## src/rtl/aria_pkg.sv

```systemverilog
// Shared ARIA control definitions: FSM states, key-size codes and round counts.
// No logic; every helper is purely combinational.
package aria_pkg;

  typedef enum logic [2:0] {
    ST_IDLE  = 3'd0,
    ST_KINIT = 3'd1,
    ST_KGEN  = 3'd2,
    ST_KLAST = 3'd3,
    ST_RUN   = 3'd4,
    ST_FIN   = 3'd5
  } state_t;

  localparam logic [1:0] KSIZE_128 = 2'b01;
  localparam logic [1:0] KSIZE_192 = 2'b10;
  localparam logic [1:0] KSIZE_256 = 2'b11;

  localparam int NR_128 = 12;
  localparam int NR_192 = 14;
  localparam int NR_256 = 16;

  // The illegal code 00 never reaches a registered key size, so it shares the 128 count.
  function automatic int nr_of(input logic [1:0] ksize);
    case (ksize)
      KSIZE_192: nr_of = NR_192;
      KSIZE_256: nr_of = NR_256;
      default:   nr_of = NR_128;
    endcase
  endfunction

endpackage

```

## src/rtl/aria_rk_addr.sv

```systemverilog
// Round-key index counter plus the encrypt/decrypt address mux.
// The index saturates at the largest round count and updates one cycle after clr/en; the address is combinational.
module aria_rk_addr
  import aria_pkg::*;
#(
  parameter int RK_AW = 5
) (
  input  logic             clk,
  input  logic             rst_n,
  input  logic [RK_AW-1:0] nr_max,
  input  logic             dec,
  input  logic             clr,
  input  logic             en,
  output logic [RK_AW-1:0] addr
);

  localparam logic [RK_AW-1:0] IDX_MAX = RK_AW'(NR_256);

  logic [RK_AW-1:0] rk_idx;

  always_ff @(posedge clk or negedge rst_n) begin
    if (!rst_n) begin
      rk_idx <= '0;
    end else if (clr) begin
      rk_idx <= '0;
    end else if (en && rk_idx != IDX_MAX) begin
      rk_idx <= rk_idx + 1'b1;
    end
  end

  // Decryption walks the schedule backwards from Nr, computed at address width.
  assign addr = dec ? (nr_max - rk_idx) : rk_idx;

endmodule

```

## src/rtl/aria_ctrl.sv

```systemverilog
// ARIA top-level control FSM: key init, round-key generation and round sequencing.
// Requests arriving while busy are dropped with a one-cycle o_err pulse; the operation in flight continues.
module aria_ctrl
  import aria_pkg::*;
#(
  parameter int RK_AW = 5
) (
  input  logic             clk,
  input  logic             rst_n,
  input  logic             i_key_load,
  input  logic [1:0]       i_ksize,
  input  logic             i_start,
  input  logic             i_dec,
  input  logic             flg_klast,
  input  logic             flg_rlast,
  input  logic             flg_ltinv,
  output logic             nr_clr,
  output logic             nr_en,
  output logic [1:0]       st_ksize,
  output logic             ks_load,
  output logic             ks_en,
  output logic             rk_we,
  output logic [RK_AW-1:0] rk_addr,
  output logic             din_load,
  output logic             rnd_en,
  output logic             rnd_odd,
  output logic             rnd_last,
  output logic             fin_en,
  output logic             o_busy,
  output logic             o_key_rdy,
  output logic             o_done,
  output logic             o_err
);

  state_t           state_q, state_d;
  logic             dec_q;
  logic [RK_AW-1:0] nr_max;
  logic [RK_AW-1:0] idx_addr;
  logic             idx_clr, idx_en, idx_dec;
  logic             clr_c, en_c;
  logic             key_ok, start_ok, err_c;

  assign nr_max = RK_AW'(nr_of(st_ksize));
  assign o_busy = (state_q != ST_IDLE);

  aria_rk_addr #(.RK_AW(RK_AW)) u_rk_addr (
    .clk    (clk),
    .rst_n  (rst_n),
    .nr_max (nr_max),
    .dec    (idx_dec),
    .clr    (idx_clr),
    .en     (idx_en),
    .addr   (idx_addr)
  );

  always_comb begin
    state_d  = state_q;
    clr_c    = 1'b0;
    en_c     = 1'b0;
    idx_clr  = 1'b0;
    idx_en   = 1'b0;
    idx_dec  = 1'b0;
    key_ok   = 1'b0;
    start_ok = 1'b0;
    err_c    = 1'b0;
    ks_load  = 1'b0;
    ks_en    = 1'b0;
    rk_we    = 1'b0;
    rk_addr  = '0;
    din_load = 1'b0;
    rnd_en   = 1'b0;
    rnd_odd  = 1'b0;
    rnd_last = 1'b0;
    fin_en   = 1'b0;

    case (state_q)
      ST_IDLE: begin
        // A key load always takes precedence; a simultaneous start is dropped and flagged.
        if (i_key_load) begin
          err_c = i_start | (i_ksize == 2'b00);
          if (i_ksize != 2'b00) begin
            key_ok  = 1'b1;
            ks_load = 1'b1;
            clr_c   = 1'b1;
            idx_clr = 1'b1;
            state_d = ST_KINIT;
          end
        end else if (i_start) begin
          if (o_key_rdy) begin
            start_ok = 1'b1;
            din_load = 1'b1;
            clr_c    = 1'b1;
            idx_clr  = 1'b1;
            state_d  = ST_RUN;
          end else begin
            err_c = 1'b1;
          end
        end
      end
      ST_KINIT: begin
        ks_en = 1'b1;
        if (flg_klast) begin
          clr_c   = 1'b1;
          state_d = ST_KGEN;
        end else begin
          en_c = 1'b1;
        end
      end
      ST_KGEN: begin
        rk_we   = 1'b1;
        rk_addr = idx_addr;
        idx_en  = 1'b1;
        en_c    = 1'b1;
        if (flg_rlast) begin
          clr_c   = 1'b1;
          state_d = ST_KLAST;
        end
      end
      ST_KLAST: begin
        rk_we   = 1'b1;
        rk_addr = nr_max;
        state_d = ST_IDLE;
      end
      ST_RUN: begin
        rnd_en   = 1'b1;
        rnd_odd  = ~flg_ltinv;
        rnd_last = flg_rlast;
        idx_dec  = dec_q;
        rk_addr  = idx_addr;
        idx_en   = 1'b1;
        en_c     = 1'b1;
        if (flg_rlast) begin
          clr_c   = 1'b1;
          state_d = ST_FIN;
        end
      end
      ST_FIN: begin
        fin_en  = 1'b1;
        rk_addr = dec_q ? '0 : nr_max;
        state_d = ST_IDLE;
      end
      default: state_d = ST_IDLE;
    endcase

    if (state_q != ST_IDLE) begin
      err_c = i_key_load | i_start;
    end

    nr_clr = clr_c;
    nr_en  = en_c & ~clr_c;
  end

  always_ff @(posedge clk or negedge rst_n) begin
    if (!rst_n) begin
      state_q   <= ST_IDLE;
      st_ksize  <= 2'b00;
      dec_q     <= 1'b0;
      o_key_rdy <= 1'b0;
      o_done    <= 1'b0;
      o_err     <= 1'b0;
    end else begin
      state_q <= state_d;
      o_done  <= (state_q == ST_FIN);
      o_err   <= err_c;
      if (key_ok) begin
        st_ksize  <= i_ksize;
        o_key_rdy <= 1'b0;
      end else if (state_q == ST_KLAST) begin
        o_key_rdy <= 1'b1;
      end
      if (start_ok) begin
        dec_q <= i_dec;
      end
    end
  end

endmodule
```

## config.mk

```make
export PLATFORM = asap7
export DESIGN_NAME = aria_ctrl
export DESIGN_NICKNAME = d
export VERILOG_FILES = /design/src/rtl/aria_pkg.sv /design/src/rtl/aria_rk_addr.sv /design/src/rtl/aria_ctrl.sv
export SDC_FILE = /design/constraint.sdc
export NUM_CORES = 1
export LEC_CHECK = 0
export BUFFER_PORTS_ARGS = -buffer_cell BUFx2_ASAP7_75t_R
export CORE_UTILIZATION = 48
export CORNER = BC
export CTS_CLUSTER_SIZE = 16
export DETAILED_ROUTE_END_ITERATION = 6
export PLACE_DENSITY = 0.86
export SYNTH_ARGS = -nofsm -noshare
export SYNTH_HDL_FRONTEND = slang
export SYNTH_SLANG_ARGS = --single-unit
```

## constraint.sdc

```tcl
# times in ps, capacitances in fF
create_clock -name clk -period 229 [get_ports clk]
set_clock_uncertainty 15 [all_clocks]
set_input_delay 34.35 -clock clk [delete_from_list [all_inputs] [get_ports clk]]
set_output_delay 34.35 -clock clk [all_outputs]
set_load 2 [all_outputs]
```

# Word-level counts from Yosys, hierarchy flattened
# Cells that the tools add are included.
# W data, S select, Z words.
# word_totals
output_inout_bits	21
regBits	14
# classes
n_addsub	2
mux	43
n_bitwise	5
eq_ne	14
n_reduce_logical	10
# ops
operator	n
$mux W1	27
$mux W3	7
$mux W5	4
$pmux W5 S3	1
$pmux W3 S4	1
$pmux W5 S2	1
$ne A3 B3 Y1 const B	3
$eq A3 B2 Y1 const B	2
$eq A3 B3 Y1 const B	2
$ne A2 B2 Y1 const B	3
$reduce_and A6 Y1	1
$reduce_bool A2 Y1	3
$add A5 B1 Y5 const B	1
$ne A5 B5 Y1 const B	1
$sub A5 B5 Y5	1
$eq A2 B2 Y1 const B	2
$reduce_or A2 Y1	2
$eq A3 B1 Y1 const B	1
$logic_not A3 Y1	1
$pmux W1 S3	1
$reduce_bool A3 Y1	1
$logic_not A2 Y1	1
$not A1 Y1	2
$or A1 B1 Y1	2
other kinds (3)	3

# Longest topological paths before layout
# depth
ltp_word	6
mapped_depth	8
ltp_nobuf	8

# Hierarchy
# Synthesis repeated with hierarchy kept, for this count alone.
# hier_totals
hier_cells	138
area_unflattened_um2	17.569
# by_module_without_submodules
mod	area_each_um2	cells_per_inst	n_inst	seq_area_each_um2
aria_ctrl	10.468	83	1	3.412
aria_rk_addr	7.100	55	1	1.895

# Least setup slack after synthesis
# No wires, ideal clock.
# synth_path
path_kind	register -> output
startpoint	register st_ksize[1]
endpoint	output port rk_addr[4]
setup_slack_ps	-34.1
path_stages_with_launch	9
n_path_buf	0
required_time_ps	179.6
arrival_time_ps	213.8
path_cell_list	DFFASRHQNx1 -> INVx1 -> NAND2x1 -> FAx1 -> INVx1 -> OR5x1 -> AO21x1 -> XOR2x2 -> AO32x1
# synth_between
elab_chain_len	5
# synth_rtl
item	line_no	rtl
start: declaration	aria_ctrl.sv:19	output logic [1:0] st_ksize,
start signal: assignment	aria_ctrl.sv:166	st_ksize <= i_ksize;
$eq A2 B2 Y1	aria_pkg.sv:24	case (ksize)
$pmux W5 S2 *	aria_pkg.sv:24	
$sub A5 B5 Y5	aria_rk_addr.sv:32	assign addr = dec ? (nr_max - rk_idx) : rk_idx;
$mux W5	aria_rk_addr.sv:32	
$pmux W5 S3 *	aria_ctrl.sv:76	case (state_q)
end: declaration	aria_ctrl.sv:23	output logic [RK_AW-1:0] rk_addr,
# Every way passes the cells marked *; elsewhere a longest branch is shown, timed or not.

# Worst setup path after layout
# Same ends and word-level chain as after synthesis.

==> reports/metrics.yaml <==
m4_length_um: 45
io_pins: 31
synthCells: 127
grt_pass1_wl_um: 598
finalMaxSlewViolations: 0
grt_max_degree: 15
wl_per_cell_um: 1.56
clk_pin_slew_worst_paths_ps: 17
path_class: "register to primary output"
grt.total_usage_pct: 7.87
tightest_slew_ps: 45.9
vias: 1486
min_period_ps: 280
wl_um: 373
critPathLaunchType: "register"
synth_top_cell_area_share_pct: 32.8
syn_area_sq_um: 16.2
drc: 0
placed_cell_area_sq_um: 20.7
final_nets: 210
avgViaCountPerCell: 6.22
syn_avg_cell_area_sq_um: 0.127
ys_warn_count: 1
num_antenna_cells: 0
synthTopCellsByArea: "DFFASRHQNx1 (33%), INVx1 (6.2%), AO21x1 (4.9%)"
gp_congestion: 0.496
area_delta_synth_final_pct: 39.4
seq_area_frac_synth_pct: 32.8
grt_pass1_vias: 1380
grt_setup_unrepaired: "true"
ys_seq_elements: 14
pwr_density_cell_nw_per_um2: 44200
drt_iter0_markers: 34
cts_tree: "done"
final_area_sq_um: 22.6
violations: "setup timing"
area.sequential_sq_um: 5.31
synth_cell_types: 33
pre_cts_slack_ps: -19.1
cp_data_required_time_ps: 180
ir_drop_mv: 21.7
max_slew_margin_pct: 85.7
max_cap_viol_count: 0
cts_buffer_depth: 2
die_h_um: 7.81
fmax_mhz: 3570
fin_tns_setup_ps: -157
critical_path_arrival_ps: 231
rows: 21
outcome: "complete, but fails checks"
hold_viol_final: 0
leakage_nw: 13.5
io_buffers: 30
wl_m3_um: 185
drt_pass1_iterations: 2
synth_area_leader_cell: "DFFASRHQNx1"
cts.sinks: 14
clk_latency_ps: 31
crit_fanout: 3
core_area_sq_um: 32.8
hold_class: "primary input to asynchronous set/reset pin"
dpl.hpwl_um: 286
die_width_um: 7.81
multiInputGateArea_sq_um: 8.94
fin_ws_ps: -51.3
worst_setup_path_end_kind: "primary output"
setup_viol: 6
clockRootBuffer: "BUFx2"
initial_utilization_pct: 49.4
finalCoreUtilization_pct: 68.8
ant_nets: 0
die_area_sq_um: 60.9
numCtsBuffers: 3
drt-m2-wl_um: 120
grt.overflow.total: 0
drive_gt1_share_pct: 53.8
fillers: 163
ctsHtreeMaxLevel: 1
finalCritPeriodShare_pct: 122
fin_hold_ws_ps: 1.91
==> registers in the layout (all words and copies together), names as in the netlist <==
signal            count
o_done                1
dec_q                 1
o_err                 1
state_q               3
o_key_rdy             1
st_ksize              2
u_rk_addr.rk_idx      5
==> layout by cell type (no fill, tap or decap), types with 5 or more instances in the layout <==
master,Yosys,final
OA21x2,7,7
AO21x1,9,9
DFFASRHQNx1,14,14
INVx1,23,21
AND3x1,8,7
TIEHIx1,1,14
AND2x2,7,7
BUFx3,0,37
OR2x2,5,5
BUFx2,2,27
==> through the flow <==
step / std cells / power (W)
after floorplan: 140 / 0.000711
after global placement: 221 / 0.000846
after detailed placement: 221 / 0.000858
after CTS: 235 / 0.000964
after global routing: 239 / 0.00103
final: 239 / 0.000997
==> cells in the mapped netlist, drive strengths merged <==
cell type and count:
AOI21 2, NOR2 2, AND3 8, AO221 1, OR4 3, XNOR2 4
AOI22 1, FA 1, NAND2 4, MAJ 1, OR5 2, AO21 9
NOR3 1, OR2 5, OA22 1, OA211 4, INV 24, TIEHI 1
AND4 1, OR3 4, DFFASRHQN 14, BUF 8, OA21 7, AO32 4
AND2 8, AO22 1, AO33 1, AOI211 1, XOR2 4
==> power breakdown <==
| group | switching (W) | leakage, nW | total, W | internal (W) |
|---|---|---|---|---|
| clock network | 0.0000285 | 0.130 | 0.0000463 | 0.0000178 |
| logic | 0.000337 | 11.8 | 0.000772 | 0.000435 |
| registers | 0.0000369 | 1.58 | 0.000178 | 0.000141 |
==> final cells by class <==
cell class / instances / area share (%)
Tie cell: 14 / 2.71
Sequential cell: 14 / 23.5
Timing Repair Buffer: 62 / 22.8
Multi-Input combinational cell: 80 / 39.6
Clock buffer: 3 / 0.970
Tap cell: 42 / 5.43
Inverter: 24 / 4.98
==> metal layers <==
layer | GRT usage (%) | vias to the layer above | share of wire [%]
M6 | 0 | 0 | 0
M5 | 3.60 | 0 | 5.6
M3 | 16.6 | 132 | 50
M2 | 15.3 | 774 | 32
M1 | - | 553 | -
M7 | 0 | - | 0
M4 | 3.06 | 27 | 12
==> kinds of logic after synthesis <==
logic type	after synthesis	synth area share, %
buf+inv	32	12.8
simple gates	38	22.2
fa+ha+maj	2	2.07
xor+xnor	8	7.93
flops	14	32.8
other cells	1	0.270
compound gates	32	22.0
==> repair_timing <==
action	in CTS	in global routing
gates cloned	0	0
resized for setup	8	8
pin swaps	11	4
endpoints found under the setup margin	8	10
setup buffers	11	3
hold buffers	1	2
endpoints found under the hold margin	14	2
==> path summary, 6_finish.rpt <==
path / start / to / slack [ps] / depth (start not counted)
min: rst_n / o_done$_DFF_PN0_ / 2 / 2
max: st_ksize[1]$_DFFE_PN0P_ / rk_addr[4] / -51 / 9
max in group asynchronous: rst_n / st_ksize[1]$_DFFE_PN0P_ / 187 / 2
min reg2reg: dec_q$_DFFE_PN0P_ / dec_q$_DFFE_PN0P_ / 35 / 2
max reg2reg: state_q[1]$_DFFE_PN0P_ / u_rk_addr.rk_idx[1]$_DFFE_PN0P_ / 4 / 8
min in group clk: i_ksize[0] / st_ksize[0]$_DFFE_PN0P_ / 4 / 2
==> critical path: stages, from the launching register on <==
cell and delay (ps):
DFFASRHQNx1 47, INVx2 10, NAND2x1 9, FAx1 24, INVx1 10, OR5x1 27, AO21x1 17, XOR2x2 19
AO32x1 21, BUFx3 14
Note: power is estimated with default switching activity, not from simulation.
